[src/rtl/div_arb_if.sv]
// -----------------------------------------------------------------------------
// div_arb_if
// Bundles every non-clock/reset signal of div_arb.
//
// Requester side:
//   req0/req1   level requests, held with operands stable until the matching ack
//   a0/b0/a1/b1 dividend/divisor per requester
//   ack0/ack1   one-cycle completion pulse to the owning requester
//   q/r/dz      quotient, remainder, divide-by-zero flag (held until next completion)
//   busy        arbiter is not idle
// Divider side:
//   div_ld      divider load strobe
//   div_a/div_b divider operands
//   div_ry      divider quotient
//   div_ra      divider remainder register (low W bits are the remainder)
//
// Modports:
//   slave  - the arbiter itself
//   master - everything around it (requesters and the shared divider)
// -----------------------------------------------------------------------------
interface div_arb_if #(
    parameter int W = 4
) ();
    logic             req0;
    logic             req1;
    logic [W-1:0]     a0;
    logic [W-1:0]     b0;
    logic [W-1:0]     a1;
    logic [W-1:0]     b1;
    logic             ack0;
    logic             ack1;
    logic [W-1:0]     q;
    logic [W-1:0]     r;
    logic             dz;
    logic             busy;
    logic             div_ld;
    logic [W-1:0]     div_a;
    logic [W-1:0]     div_b;
    logic [W-1:0]     div_ry;
    logic [2*W-1:0]   div_ra;

    modport slave (
        input  req0, req1, a0, b0, a1, b1, div_ry, div_ra,
        output ack0, ack1, q, r, dz, busy, div_ld, div_a, div_b
    );

    modport master (
        output req0, req1, a0, b0, a1, b1, div_ry, div_ra,
        input  ack0, ack1, q, r, dz, busy, div_ld, div_a, div_b
    );
endinterface

[src/rtl/div_arb.sv]
// -----------------------------------------------------------------------------
// div_arb
// Round-robin arbiter and sequencer for a shared multi-cycle restoring divider.
// Grants one of two requesters, latches its operands, loads the divider, waits
// STEPS step cycles, captures quotient/remainder and returns them with a
// one-cycle acknowledge. A zero divisor bypasses the divider entirely and
// reports q = all ones, r = dividend, dz = 1.
//
// Ports:
//   clk  - single clock, rising edge
//   rst  - synchronous, active-low reset
//   bus  - div_arb_if.slave: requester handshake, results and divider strobes
//
// Parameters:
//   W     - operand width
//   STEPS - divider step cycles after load (equals W for the restoring divider)
// -----------------------------------------------------------------------------
module div_arb #(
    parameter int W     = 4,
    parameter int STEPS = 4
) (
    input  logic     clk,
    input  logic     rst,
    div_arb_if.slave bus
);

    localparam int CW = (STEPS > 1) ? $clog2(STEPS) : 1;

    localparam logic [2:0] S_IDLE = 3'd0;
    localparam logic [2:0] S_LOAD = 3'd1;
    localparam logic [2:0] S_RUN  = 3'd2;
    localparam logic [2:0] S_CAPT = 3'd3;
    localparam logic [2:0] S_ACK  = 3'd4;

    logic [2:0]    state;
    logic [2:0]    state_nx;
    logic [CW-1:0] cnt;
    logic          owner;
    logic          owner_nx;
    logic          last_g;
    logic          grant;
    logic          any_req;
    logic [W-1:0]  sel_a;
    logic [W-1:0]  sel_b;

    logic [W-1:0]  div_a_r;
    logic [W-1:0]  div_b_r;
    logic [W-1:0]  q_r;
    logic [W-1:0]  r_r;
    logic          dz_r;
    logic          ack0_r;
    logic          ack1_r;
    logic          busy_r;
    logic          ld_r;

    // Upper half of the divider's remainder register is working state only.
    logic [W-1:0]  div_ra_hi_unused;
    assign div_ra_hi_unused = bus.div_ra[2*W-1:W];

    assign bus.div_a  = div_a_r;
    assign bus.div_b  = div_b_r;
    assign bus.q      = q_r;
    assign bus.r      = r_r;
    assign bus.dz     = dz_r;
    assign bus.ack0   = ack0_r;
    assign bus.ack1   = ack1_r;
    assign bus.busy   = busy_r;
    assign bus.div_ld = ld_r;

    // On a tie the requester that was not granted last wins; otherwise the
    // single active requester is chosen.
    always_comb begin
        any_req = bus.req0 | bus.req1;
        if (bus.req0 && bus.req1) begin
            grant = ~last_g;
        end else begin
            grant = bus.req1;
        end
        sel_a = grant ? bus.a1 : bus.a0;
        sel_b = grant ? bus.b1 : bus.b0;
    end

    always_comb begin
        state_nx = state;
        owner_nx = owner;
        case (state)
            S_IDLE: begin
                if (any_req) begin
                    owner_nx = grant;
                    state_nx = (sel_b == '0) ? S_ACK : S_LOAD;
                end
            end
            S_LOAD:  state_nx = S_RUN;
            S_RUN:   if (cnt == CW'(STEPS - 1)) state_nx = S_CAPT;
            S_CAPT:  state_nx = S_ACK;
            S_ACK:   state_nx = S_IDLE;
            default: state_nx = S_IDLE;
        endcase
    end

    // All outputs are registered: strobes are derived from the next state so
    // they line up with the cycle the FSM actually occupies.
    always_ff @(posedge clk) begin
        if (!rst) begin
            state   <= S_IDLE;
            owner   <= 1'b0;
            last_g  <= 1'b1;
            cnt     <= '0;
            div_a_r <= '0;
            div_b_r <= '0;
            q_r     <= '0;
            r_r     <= '0;
            dz_r    <= 1'b0;
            ack0_r  <= 1'b0;
            ack1_r  <= 1'b0;
            busy_r  <= 1'b0;
            ld_r    <= 1'b0;
        end else begin
            state  <= state_nx;
            owner  <= owner_nx;
            ld_r   <= (state_nx == S_LOAD);
            busy_r <= (state_nx != S_IDLE);
            ack0_r <= (state_nx == S_ACK) && !owner_nx;
            ack1_r <= (state_nx == S_ACK) &&  owner_nx;

            case (state)
                S_IDLE: begin
                    if (any_req) begin
                        last_g  <= grant;
                        div_a_r <= sel_a;
                        div_b_r <= sel_b;
                        // Zero divisor: result is known now, divider untouched.
                        if (sel_b == '0) begin
                            q_r  <= '1;
                            r_r  <= sel_a;
                            dz_r <= 1'b1;
                        end
                    end
                end
                S_LOAD: cnt <= '0;
                S_RUN:  cnt <= cnt + CW'(1);
                S_CAPT: begin
                    q_r  <= bus.div_ry;
                    r_r  <= bus.div_ra[W-1:0];
                    dz_r <= 1'b0;
                end
                default: ;
            endcase
        end
    end

endmodule

[src/flat_wrapper.sv]
// flat-port wrapper written by rule: the top's interface ports become plain ports
module div_arb_flat 
#(
    parameter int W     = 4,
    parameter int STEPS = 4
)
  (clk, rst, bus_req0, bus_req1, bus_a0, bus_b0, bus_a1, bus_b1, bus_div_ry, bus_div_ra, bus_ack0, bus_ack1, bus_q, bus_r, bus_dz, bus_busy, bus_div_ld, bus_div_a, bus_div_b);
  div_arb_if #(.W(W)) bus_i ();
  input  logic clk;
  input  logic rst;
  input wire logic [$bits(bus_i.req0)-1:0] bus_req0;
  input wire logic [$bits(bus_i.req1)-1:0] bus_req1;
  input wire logic [$bits(bus_i.a0)-1:0] bus_a0;
  input wire logic [$bits(bus_i.b0)-1:0] bus_b0;
  input wire logic [$bits(bus_i.a1)-1:0] bus_a1;
  input wire logic [$bits(bus_i.b1)-1:0] bus_b1;
  input wire logic [$bits(bus_i.div_ry)-1:0] bus_div_ry;
  input wire logic [$bits(bus_i.div_ra)-1:0] bus_div_ra;
  output wire logic [$bits(bus_i.ack0)-1:0] bus_ack0;
  output wire logic [$bits(bus_i.ack1)-1:0] bus_ack1;
  output wire logic [$bits(bus_i.q)-1:0] bus_q;
  output wire logic [$bits(bus_i.r)-1:0] bus_r;
  output wire logic [$bits(bus_i.dz)-1:0] bus_dz;
  output wire logic [$bits(bus_i.busy)-1:0] bus_busy;
  output wire logic [$bits(bus_i.div_ld)-1:0] bus_div_ld;
  output wire logic [$bits(bus_i.div_a)-1:0] bus_div_a;
  output wire logic [$bits(bus_i.div_b)-1:0] bus_div_b;
  assign bus_i.req0 = bus_req0;
  assign bus_i.req1 = bus_req1;
  assign bus_i.a0 = bus_a0;
  assign bus_i.b0 = bus_b0;
  assign bus_i.a1 = bus_a1;
  assign bus_i.b1 = bus_b1;
  assign bus_i.div_ry = bus_div_ry;
  assign bus_i.div_ra = bus_div_ra;
  assign bus_ack0 = bus_i.ack0;
  assign bus_ack1 = bus_i.ack1;
  assign bus_q = bus_i.q;
  assign bus_r = bus_i.r;
  assign bus_dz = bus_i.dz;
  assign bus_busy = bus_i.busy;
  assign bus_div_ld = bus_i.div_ld;
  assign bus_div_a = bus_i.div_a;
  assign bus_div_b = bus_i.div_b;
  div_arb #(.W(W), .STEPS(STEPS)) u_core (.clk(clk), .rst(rst), .bus(bus_i));
endmodule
[config.mk]
export PLATFORM = ihp-sg13g2
export DESIGN_NAME = div_arb_flat
export DESIGN_NICKNAME = d
export VERILOG_FILES = /design/src/rtl/div_arb_if.sv /design/src/rtl/div_arb.sv /design/src/flat_wrapper.sv
export SDC_FILE = /design/constraint.sdc
export NUM_CORES = 1
export LEC_CHECK = 0
export ABC_AREA = 1
export BUFFER_PORTS_ARGS = -buffer_cell sg13g2_buf_2
export CAP_MARGIN = 0
export CORE_ASPECT_RATIO = 0.8
export CORE_MARGIN = 25
export CORE_UTILIZATION = 50
export CTS_CLUSTER_SIZE = 6
export DETAILED_ROUTE_END_ITERATION = 16
export GPL_TIMING_DRIVEN = 0
export PLACE_DENSITY = 0.8
export SLEW_MARGIN = 30
export SYNTH_ARGS = -nofsm -noshare
export SYNTH_HDL_FRONTEND = slang
export SYNTH_SLANG_ARGS = --single-unit
[constraint.sdc]
create_clock -name clk -period 1.7 [get_ports clk]
set_clock_uncertainty 0.15 [all_clocks]
set_input_delay 0.17 -clock clk [delete_from_list [all_inputs] [get_ports clk]]
set_output_delay 0.17 -clock clk [all_outputs]
set_load 0.02 [all_outputs]
**Word level (Yosys, flattened, before mapping)**

Cells that the tools add are included.

- Multiplexer cells: 19
- Shift-type cells: 0
- Divide/modulo/power cells: 0
- Reductions and logical operators: 11
- Add/subtract/negate cells: 1
- Bitwise gates (word level): 2
- Multiply operators: 0
- Magnitude comparators: 0
- Eq/ne operators: 8

Operators by type and width:

| operator | count |
|---|---|
| 4-bit 2-to-1 mux | 6 |
| 4-bit one-hot mux with 2 select lines | 2 |
| 3-bit one-hot mux with 4 select lines | 1 |
| 3-bit 2-to-1 mux | 3 |
| 3-bit by 1-bit == test with 1-bit output (second input constant) | 2 |
| 3-bit by 2-bit == test with 1-bit output (second input constant) | 2 |
| 1-bit 2-to-1 mux | 5 |
| 4-bit logical NOT | 1 |
| 2-bit by 1-bit != test with 1-bit output (second input constant) | 2 |
| 2-bit one-hot mux with 2 select lines | 1 |
| 2-bit nonzero test | 2 |
| 3-bit == test (second input constant) | 1 |
| 1-bit logical AND | 3 |
| 3-bit logical NOT | 1 |
| 3-bit AND reduction | 1 |
| 3-bit nonzero test | 1 |
| 2-bit by 1-bit adder with 2-bit output (second input constant) | 1 |
| 2-bit == test (second input constant) | 1 |
| 1-bit one-hot mux with 2 select lines | 1 |
| 2-bit AND reduction | 1 |
| 1-bit logical NOT | 1 |
| 1-bit inverter | 1 |
| 1-bit OR | 1 |

- Bits in latches: 0
- ROM bits: 0
- Register bits after elaboration: 28
- Bits in writable memories: 0
- Logic and storage cells: 54
- Input bits: 32
- Output and inout port bits: 21
- Memories kept: 0

**Depth between registers and ports, before layout**

Gate-level depths: netlist (run 1).

- Depth after elaboration: 9
- Gate-level depth with buffers: 10

**Worst setup path before layout (run 1)**

OpenSTA, ideal clock, no wires.

- Path kind: register to register
- Start: register u_core.last_g
- End: register u_core.ack1_r (netlist: u_core.bus.ack1)
- Slack: 0.507 ns
- Clock period less this slack: 1.193 ns
- Data required time: 1.428 ns
- Stages on the path, launching flop included: 11
- Arrival time: 0.921 ns
- Path through: dfrbpq_1 > nand2_2 > nand2_2 > buf_4 > nand2_2 > nand2_2 > nor2_2 > nand3_1 > nand2_2 > nand2_2 > nor2_1

- Cells in the longest elaborated chain, start to end: 9
- Elaborated cells on any way between the ends: 11
- Those cells by class: eq/ne (1); mux (7); bitwise (1); reduce/logical (2)

RTL lines:

| element | line | RTL |
|---|---|---|
| from (decl) | div_arb.sv:40 | `logic last_g;` |
| from (signal assigned) | div_arb.sv:129 | `last_g <= grant;` |
| 1-bit inverter (*) | div_arb.sv:75 | `grant = ~last_g;` |
| 1-bit 2-to-1 mux (*) | div_arb.sv:74 | `if (bus.req0 && bus.req1) begin` |
| 4-bit 2-to-1 mux | div_arb.sv:80 | `sel_b = grant ? bus.b1 : bus.b0;` |
| 4-bit logical NOT | div_arb.sv:90 | `state_nx = (sel_b == '0) ? S_ACK : S_LOAD;` |
| 3-bit 2-to-1 mux | div_arb.sv:90 |  |
| 3-bit 2-to-1 mux | div_arb.sv:88 | `if (any_req) begin` |
| 3-bit one-hot mux with 4 select lines | div_arb.sv:86 | `case (state)` |
| 3-bit == test | div_arb.sv:124 | `ack1_r <= (state_nx == S_ACK) && owner_nx;` |
| 1-bit logical AND (*) | div_arb.sv:124 |  |
| to (signal assigned) | div_arb.sv:124 |  |
| to (decl) | div_arb.sv:52 | `logic ack1_r;` |

Every way passes the cells marked *; elsewhere a longest branch is shown, timed or not.
A chain may end at the register's enable or synchronous reset.

**Worst setup path in the final report (run 1)**

- Start: register u_core.last_g
- End: register u_core.ack0_r (netlist: u_core.bus.ack0)

- Cells in the longest elaborated chain, start to end: 9
- Elaborated cells on any way between the ends: 12
- Those cells by class: eq/ne (1); mux (7); bitwise (1); reduce/logical (3)

RTL lines:

| element | line | RTL |
|---|---|---|
| 1-bit inverter (*) | div_arb.sv:75 |  |
| 1-bit 2-to-1 mux (*) | div_arb.sv:74 |  |
| 4-bit 2-to-1 mux | div_arb.sv:80 |  |
| 4-bit logical NOT | div_arb.sv:90 |  |
| 3-bit 2-to-1 mux | div_arb.sv:90 |  |
| 3-bit 2-to-1 mux | div_arb.sv:88 |  |
| 3-bit one-hot mux with 4 select lines | div_arb.sv:86 |  |
| 3-bit == test | div_arb.sv:123 | `ack0_r <= (state_nx == S_ACK) && !owner_nx;` |
| 1-bit logical AND (*) | div_arb.sv:123 |  |
| to (signal assigned) | div_arb.sv:123 |  |
| to (decl) | div_arb.sv:51 | `logic ack0_r;` |

Marks and branches as above.

==> results.ini, run 1 <==
[detailed_routing]
wl_metal3_um = 2110
ant_nets = 0
finalWirelength_um = 5010
via_per_inst = 4.74
vias = 1203
firstDrtPassIters = 4
drc = 0
drt_iter0_markers = 53
wl_per_cell_um = 19.7
wl_metal4_um = 18
metal2Wirelength_um = 2870

[worst_setup_path]
worstSetupEndpoint = u_core.bus.ack0
crit_top_cell = nand2_2
reg2reg_slack_ps = 230
crit_arrival_ps = 1390
rr_startpoint = u_core.last_g
critical-path-top-delay-family = simple AND/OR/NAND/NOR gates
slowest_stage = dfrbpq_1
cp-startpoint = u_core.last_g
critPathBufInv = 2
rr_endpoint = u_core.bus.ack0
critPathKind = flop to flop
cpPeakStageDelay_ps = 190
crit_chain = nand2_2, nand2_2, buf_4, nand2_2, nand2_2, nor2_2, nand3_1, nand2_2, buf_1, nand2_2, nor2b_1
critPathCaptureType = flop
ff2ff_path_depth = 11
cp.required_ps = 1620
startpoint_type = flop
worstSetupPathDepth = 11
cp_max_fo = 8

[layout]
multi_input_area_um2 = 949
drive_gt1_share_pct = 24.4
n_antenna_cell = 0
fin_nets = 288
register_area_um2 = 1370
final_cell_area_um2 = 3240
fillCellCount = 248
syn2layout_area_growth_pct = 30.3

[clock_tree]
cts_hold_buf = 0
cts.path.max_buffers = 2
cts_resized = 0
insertion_delay_ps = 190
cts_tree = built
h-tree-depth = 2
post-cts-setup-buffer-count = 0
path_clk_slew_ps = 50
cts_buffers = 5
cts_root_buf = buf_4
clock_sinks = 28

[floorplanning]
num_tap_cells = 0
die_h_um = 113
rows = 16
io_pins = 53
core_um2 = 4730
die_area_um2 = 14600
dieWidth_um = 129
start_util_pct = 52.5

[run_status]
status = finished clean

[place]
io_buffers = 47
hpwl_um = 4260
place.gp.congestion = 0.532
dpl-instance-area_um2 = 3160

[logic_synthesis]
synth_cell_types = 18
synth-seq-cells = 28
syn-mean-instance-area_um2 = 14.9
syn-cell-area_um2 = 2480
synth_cells = 167
ys.flop_type = dfrbpq_1
synth.area.top_cells = dfrbpq_1, nor2_1, nand2_1, o21ai_1, inv_1
ys_top_cells_by_count = dfrbpq_1, nor2_1, nand2_1
yosysMostFrequentCell = dfrbpq_1
yosysTopAreaCellShare_pct = 55.2
yosys.area.top_type = dfrbpq_1
ys.warnings.count = 1
yosysSeqAreaShare_pct = 55.2

[sta]
setup_violations = 0
final_hold_viol_count = 0
slew_headroom_pct = 92.9
worst_slew_pin_slew_ps = 179
finalMaxSlewViolations = 0
fmax_ghz = 0.681
fanout_violations = 0
post-route-min-period_ps = 1470
fin_crit_sh_pct = 86.4
grt_setup_unrepaired = no
fin_setup_tns_ps = 0

[grt]
antenna_found_initial = 0
grt_max_degree = 9
gr-total-overflow = 0
track_usage_pct = 5.07
grt_pass1_vias = 1289
grt_pass1_wl_um = 8040

[min_path]
hp-class = primary input to flop

[power_and_ir_drop]
powerDensity_nw_per_um2 = 472
total_leakage_power_nw = 109
peakVddDrop_mv = 4.92

[flow_run]
cap_violations = 0

[power breakdown]
group / internal, mW / switching (mW)
Sequential: 0.991 / 0.0235
Clock: 0.109 / 0.124
Combinational: 0.108 / 0.170
[cell usage in the layout, fill, tap and decap left out]
cell type / instances
nor3_1: 8
a21oi_2: 1
buf_4: 6
a21oi_1: 12
inv_1: 22
nand3_1: 9
a22oi_1: 1
o21ai_1: 14
buf_1: 11
tiehi: 28
nand2_2: 6
nand2_1: 24
or2_1: 1
nor2_1: 27
nor2b_1: 6
nor2_2: 2
dfrbpq_1: 28
buf_2: 47
nand3b_1: 1
[stage by stage]
| step | util, % | hold slack (ps) | power, mW | worst slack (ps) | std cells |
|---|---|---|---|---|---|
| floorplan | - | 128 | 1.19 | 507 | 194 |
| global placement | 65.6 | 139 | 1.29 | 201 | 241 |
| detailed placement | 66.7 | 142 | 1.31 | 69.9 | 248 |
| CTS | 68.3 | 29.7 | 1.54 | 119 | 253 |
| global route | 68.4 | 31.7 | 1.60 | 62.2 | 254 |
| finish | 68.4 | 35.8 | 1.53 | 231 | 254 |
[how the worst min path moves through the flow]
stage	start	to	cells after the start
after detailed placement	u_core.bus.dz	u_core.bus.dz	2
after global placement	u_core.bus.dz	u_core.bus.dz	2
after CTS	bus_div_ry[0]	u_core.bus.q[0]	3
after global routing	bus_div_ry[1]	u_core.bus.q[1]	3
final	bus_div_ry[1]	u_core.bus.q[1]	3
after floorplan	u_core.cnt[0]	u_core.cnt[0]	1
[cell type report]
type                    instances  area share (%)
repair buffers                 55            15.0
clock buffers                   5            2.24
inverters                      22            3.70
tie cells                      28            6.28
multi-input cells             112            29.3
flip-flops and latches         28            42.4
plain buffers                   4            1.12
[sequential cells by signal (all words and copies together) (netlist names)]
register and count:
u_core.bus.div_a 4, u_core.bus.div_b 4, u_core.bus.q 4, u_core.bus.r 4
u_core.state 3, u_core.cnt 2, u_core.bus.ack0 1, u_core.bus.ack1 1
u_core.bus.busy 1, u_core.bus.div_ld 1, u_core.bus.dz 1, u_core.last_g 1
u_core.owner 1
[tightest hold or removal path, cell delays in order]
cell and delay [ps]:
buf_2 60, o21ai_1 90, nor2_1 40
[logic make-up (layout without fill, tap and decap cells)]
group                  after synthesis  in the layout  share of synthesized area, %
flip-flops                          28             28                          55.2
AND/OR/NAND/NOR                     84             84                          27.7
AO/OA/AOI/OAI                       28             28                          10.5
other                                1             28                         0.292
buffers and inverters               26             86                          6.28
[metal layers]
metal	up-vias	track usage [%]	share of wire [%]
Metal5	-	0	0.22
Metal4	2	0	0.36
Metal3	7	7.90	42
Metal2	497	12.9	57
Metal1	697	-	-
Note: power is estimated with default switching activity, not from simulation.
==> run 2: changes to the inputs <==
RECOVER_POWER = 100   (was not set)
==> results.ini, run 2 (synthesized netlist as in run 1, its figures left out) <==
[flow_run]
cap_violations = 0

[clock_tree]
cts_tree = built
cts.path.max_buffers = 2
insertion_delay_ps = 190
cts_buffers = 5
cts_hold_buf = 0
path_clk_slew_ps = 50
post-cts-setup-buffer-count = 0
cts_root_buf = buf_4
cts_resized = 0
h-tree-depth = 2
clock_sinks = 28

[floorplanning]
dieWidth_um = 129
start_util_pct = 52.5
die_area_um2 = 14600
num_tap_cells = 0
core_um2 = 4730
rows = 16
die_h_um = 113
io_pins = 53

[layout]
fin_nets = 288
n_antenna_cell = 0
syn2layout_area_growth_pct = 28.6
multi_input_area_um2 = 945
fillCellCount = 260
final_cell_mix = buf_1, dfrbpq_1, tiehi
register_area_um2 = 1370
final_common_cell = buf_1
drive_gt1_share_pct = 15.7

[worst_setup_path]
critical-path-top-delay-family = simple AND/OR/NAND/NOR gates
critPathBufInv = 2
crit_arrival_ps = 1400
cp.required_ps = 1620
slowest_stage = dfrbpq_1
crit_top_cell = nand2_2
cp_max_fo = 8
cpPeakStageDelay_ps = 190
critPathKind = flop to flop
startpoint_type = flop
crit_chain = nand2_2, nand2_2, buf_4, nand2_2, nand2_2, nor2_2, nand3_1, nand2_1, buf_1, nand2_2, nor2b_1
critPathCaptureType = flop

[sta]
post-route-min-period_ps = 1480
worst_slew_pin_slew_ps = 176
finalMaxSlewViolations = 0
slew_headroom_pct = 93.0
fanout_violations = 0
grt_setup_unrepaired = no
fmax_ghz = 0.676
fin_setup_tns_ps = 0
final_hold_viol_count = 0
fin_hold_ws_ps = 35.0
setup_violations = 0
fin_crit_sh_pct = 87.0

[grt]
grt_pass1_vias = 1289
track_usage_pct = 5.07
grt_max_degree = 9
gr-total-overflow = 0
grt_pass1_wl_um = 8040
antenna_found_initial = 0

[power_and_ir_drop]
power_mw = 1.51
peakVddDrop_mv = 4.95
p_comb_share_pct = 17.6
power.internal_mw = 1.20
pwr-share-clk_pct = 15.4
pwr-share-seq_pct = 67.1
p_switching_mw = 0.316
total_leakage_power_nw = 108
powerDensity_nw_per_um2 = 473
sw_frac_of_total_pct = 20.9

[detailed_routing]
ant_nets = 0
drt_iter0_markers = 61
vias = 1208
firstDrtPassIters = 4
drc = 0
finalWirelength_um = 4980
wl_per_cell_um = 19.6
via_per_inst = 4.76

[place]
io_buffers = 47
place.gp.congestion = 0.532
hpwl_um = 4260

[min_path]
hp-class = primary input to flop

[run_status]
status = finished clean

## run 2: layout make-up
class,count,area share [%]
clock buffer,5,2.27
timing repair buffer,55,14.0
buffer,4,1.14
inverter,22,3.75
multi-input combinational,112,29.6
tie,28,6.36
sequential,28,42.9
## run 2: final timing paths
kind | start | to | slack (ps) | depth (start not counted)
max reg2reg | u_core.last_g | u_core.bus.ack0 | 220 | 11
min reg2reg | u_core.bus.dz | u_core.bus.dz | 160 | 2
min | bus_div_ry[1] | u_core.bus.q[1] | 40 | 3
max | u_core.last_g | u_core.bus.ack0 | 220 | 11
## run 2: worst register-to-register path: stages (launching register included)
cell and delay (ps):
dfrbpq_1 190, nand2_2 60, nand2_2 80, buf_4 100, nand2_2 30, nand2_2 50
nor2_2 80, nand3_1 140, nand2_1 90, buf_1 190, nand2_2 120, nor2b_1 80
## run 2: power groups by stage
stage | clock [mW] | sequential, mW | combinational (mW)
finish | 0.232 | 1.01 | 0.265
global route | 0.263 | 1.02 | 0.305
CTS | 0.243 | 1.02 | 0.282
detailed placement | 0 | 1.03 | 0.281
global placement | 0 | 1.03 | 0.270
floorplan | 0 | 1.06 | 0.135
## run 2: per-layer routing
layer	routed length (um)	part of all wire [%]	track usage [%]
Metal4	18	0.36	0
Metal5	0	0	0
Metal2	2820	57	12.9
Metal3	2140	43	7.90
## run 2: through the flow
step,utilization [%],std cells,instance area [um2],setup WS (ps)
floorplan,-,194,2680,507
global placement,65.6,241,3110,201
detailed placement,66.7,248,3160,69.9
CTS,68.3,253,3230,119
global route,67.5,254,3200,44.7
finish,67.5,254,3200,222
==> run 3: changes to the inputs <==
CELL_PAD_IN_SITES_DETAIL_PLACEMENT = 2   (was not set)
CELL_PAD_IN_SITES_GLOBAL_PLACEMENT = 2   (was not set)
CORE_UTILIZATION = 30   (was 50)
PLACE_DENSITY = not set   (was 0.8)
PLACE_DENSITY_LB_ADDON = 0.1   (was not set)
==> results.ini, run 3 (synthesized netlist as in run 1, its figures left out) <==
[place]
hpwl_um = 5150
io_buffers = 47
pre_cts_ws_ps = -210
place.gp.congestion = 0.514

[grt]
grt_max_degree = 9
antenna_found_initial = 0
grt_pass1_wl_um = 9460
track_usage_pct = 4.24
gr-total-overflow = 0
grt_pass1_vias = 1458

[worst_setup_path]
cp-startpoint = u_core.last_g
cp_max_fo = 8
startpoint_type = flop
crit_arrival_ps = 1460
crit_chain = nand2_2, nand2_2, buf_4, buf_2, nand2_2, nand2_2, nor2_2, nand3_1, buf_4, nand2_2, buf_2, nand2_2, nor2_1
critPathBufInv = 4
critPathCaptureType = flop
reg2reg_slack_ps = 160
critPathKind = flop to flop
cpPeakStageDelay_ps = 200
rr_startpoint = u_core.last_g
crit_top_cell = nand2_2
critical-path-top-delay-family = simple AND/OR/NAND/NOR gates
ff2ff_path_depth = 13
rr_endpoint = u_core.bus.ack1
slowest_stage = dfrbpq_1
cp.required_ps = 1620

[sta]
post-route-min-period_ps = 1540
fanout_violations = 0
slew_headroom_pct = 91.2
worst_slew_pin_slew_ps = 222
fin_hold_ws_ps = 33.9
fin_crit_sh_pct = 90.5
fin_setup_tns_ps = 0
finalMaxSlewViolations = 0
final_hold_viol_count = 0
setup_violations = 0
worst_slack_ps = 162
fmax_ghz = 0.650
grt_setup_unrepaired = no

[detailed_routing]
ant_nets = 0
firstDrtPassIters = 4
wl_per_cell_um = 23.9
vias = 1206
drc = 0
via_per_inst = 4.73
finalWirelength_um = 6090
drt_iter0_markers = 45

[layout]
final_common_cell = buf_1
final_cell_mix = buf_1, buf_2, dfrbpq_1, tiehi, nor2_1
drive_gt1_share_pct = 16.9
syn2layout_area_growth_pct = 29.3
fin_nets = 289
fillCellCount = 586
n_antenna_cell = 0

[clock_tree]
cts_root_buf = buf_4
cts.path.max_buffers = 2
clock_sinks = 28
path_clk_slew_ps = 50
insertion_delay_ps = 190
cts_hold_buf = 0
cts_tree = built
h-tree-depth = 2
cts_buffers = 5

[min_path]
whs_endpoint = u_core.bus.q[1]
hp-class = primary input to flop
worstHoldStart = bus_div_ry[1]
hold_path_depth = 3

[floorplanning]
num_tap_cells = 0
die_area_um2 = 19900
die_h_um = 131
start_util_pct = 30.9
core_um2 = 8040
dieWidth_um = 152
rows = 21
io_pins = 53

[run_status]
status = finished clean

[flow_run]
cap_violations = 0

[power_and_ir_drop]
power_mw = 1.53
powerDensity_nw_per_um2 = 477
pwr-share-seq_pct = 66.1
sw_frac_of_total_pct = 21.9
p_comb_share_pct = 17.7
total_leakage_power_nw = 301
peakVddDrop_mv = 3.30
p_switching_mw = 0.336
pwr-share-clk_pct = 16.2
power.internal_mw = 1.20

## run 3: cell count changes in the layout (fill, tap and decap cells not counted)
cell / before / now
a21oi_1: 12 / 13
a21oi_2: 1 / 0
buf_1: 32 / 30
buf_2: 26 / 28
buf_4: 6 / 7
nand2_1: 25 / 24
nand2_2: 5 / 6
## run 3: worst max path at each step
stage | to | slack, ps | cells past startpoint
final | u_core.bus.ack1 | 160 | 13
after global routing | u_core.bus.ack0 | 20 | 13
after CTS | u_core.bus.ack1 | 70 | 12
after detailed placement | u_core.bus.ack1 | -210 | 13
after global placement | u_core.bus.ack1 | 20 | 11
after floorplan | u_core.bus.ack1 | 510 | 10
## run 3: timing repair
action                     4_1_cts  5_1_grt
resized for setup                1        1
setup buffers                    1        1
setup endpoints to repair       11       12
## run 3: power by group through the flow
stage                     clock network [mW]  registers, mW  logic, mW
final                                  0.249           1.01      0.271
after global routing                   0.283           1.02      0.311
after CTS                              0.262           1.01      0.293
after detailed placement                   0           1.03      0.290
after global placement                     0           1.03      0.281
after floorplan                            0           1.06      0.135
## run 3: final cells by class
cell class | instances | area (um2) | area share, %
plain buffers | 4 | 36.3 | 1.13
clock buffers | 5 | 72.6 | 2.26
inverters | 22 | 120 | 3.73
multi-input cells | 112 | 943 | 29.4
flip-flops and latches | 28 | 1370 | 42.7
tie cells | 28 | 203 | 6.33
repair buffers | 56 | 464 | 14.5
## run 3: metrics by stage
stage	utilization [%]	std cells	cell area, um2
finish	39.9	255	3210
CTS	40.3	254	3240
global placement	38.6	241	3110
detailed placement	39.3	248	3160
floorplan	-	194	2680
global route	39.9	255	3210
## run 3: tightest hold or removal path: stages
cell     delay, ps
buf_2           60
o21ai_1         90
nor2_1          30
## run 3: layer usage
layer / routed length [um] / global-route usage [%] / vias up
Metal5: 0 / 0 / -
Metal3: 3000 / 7.68 / 0
Metal2: 3090 / 9.47 / 502
Metal1: - / - / 704
Metal4: 0 / 0 / 0
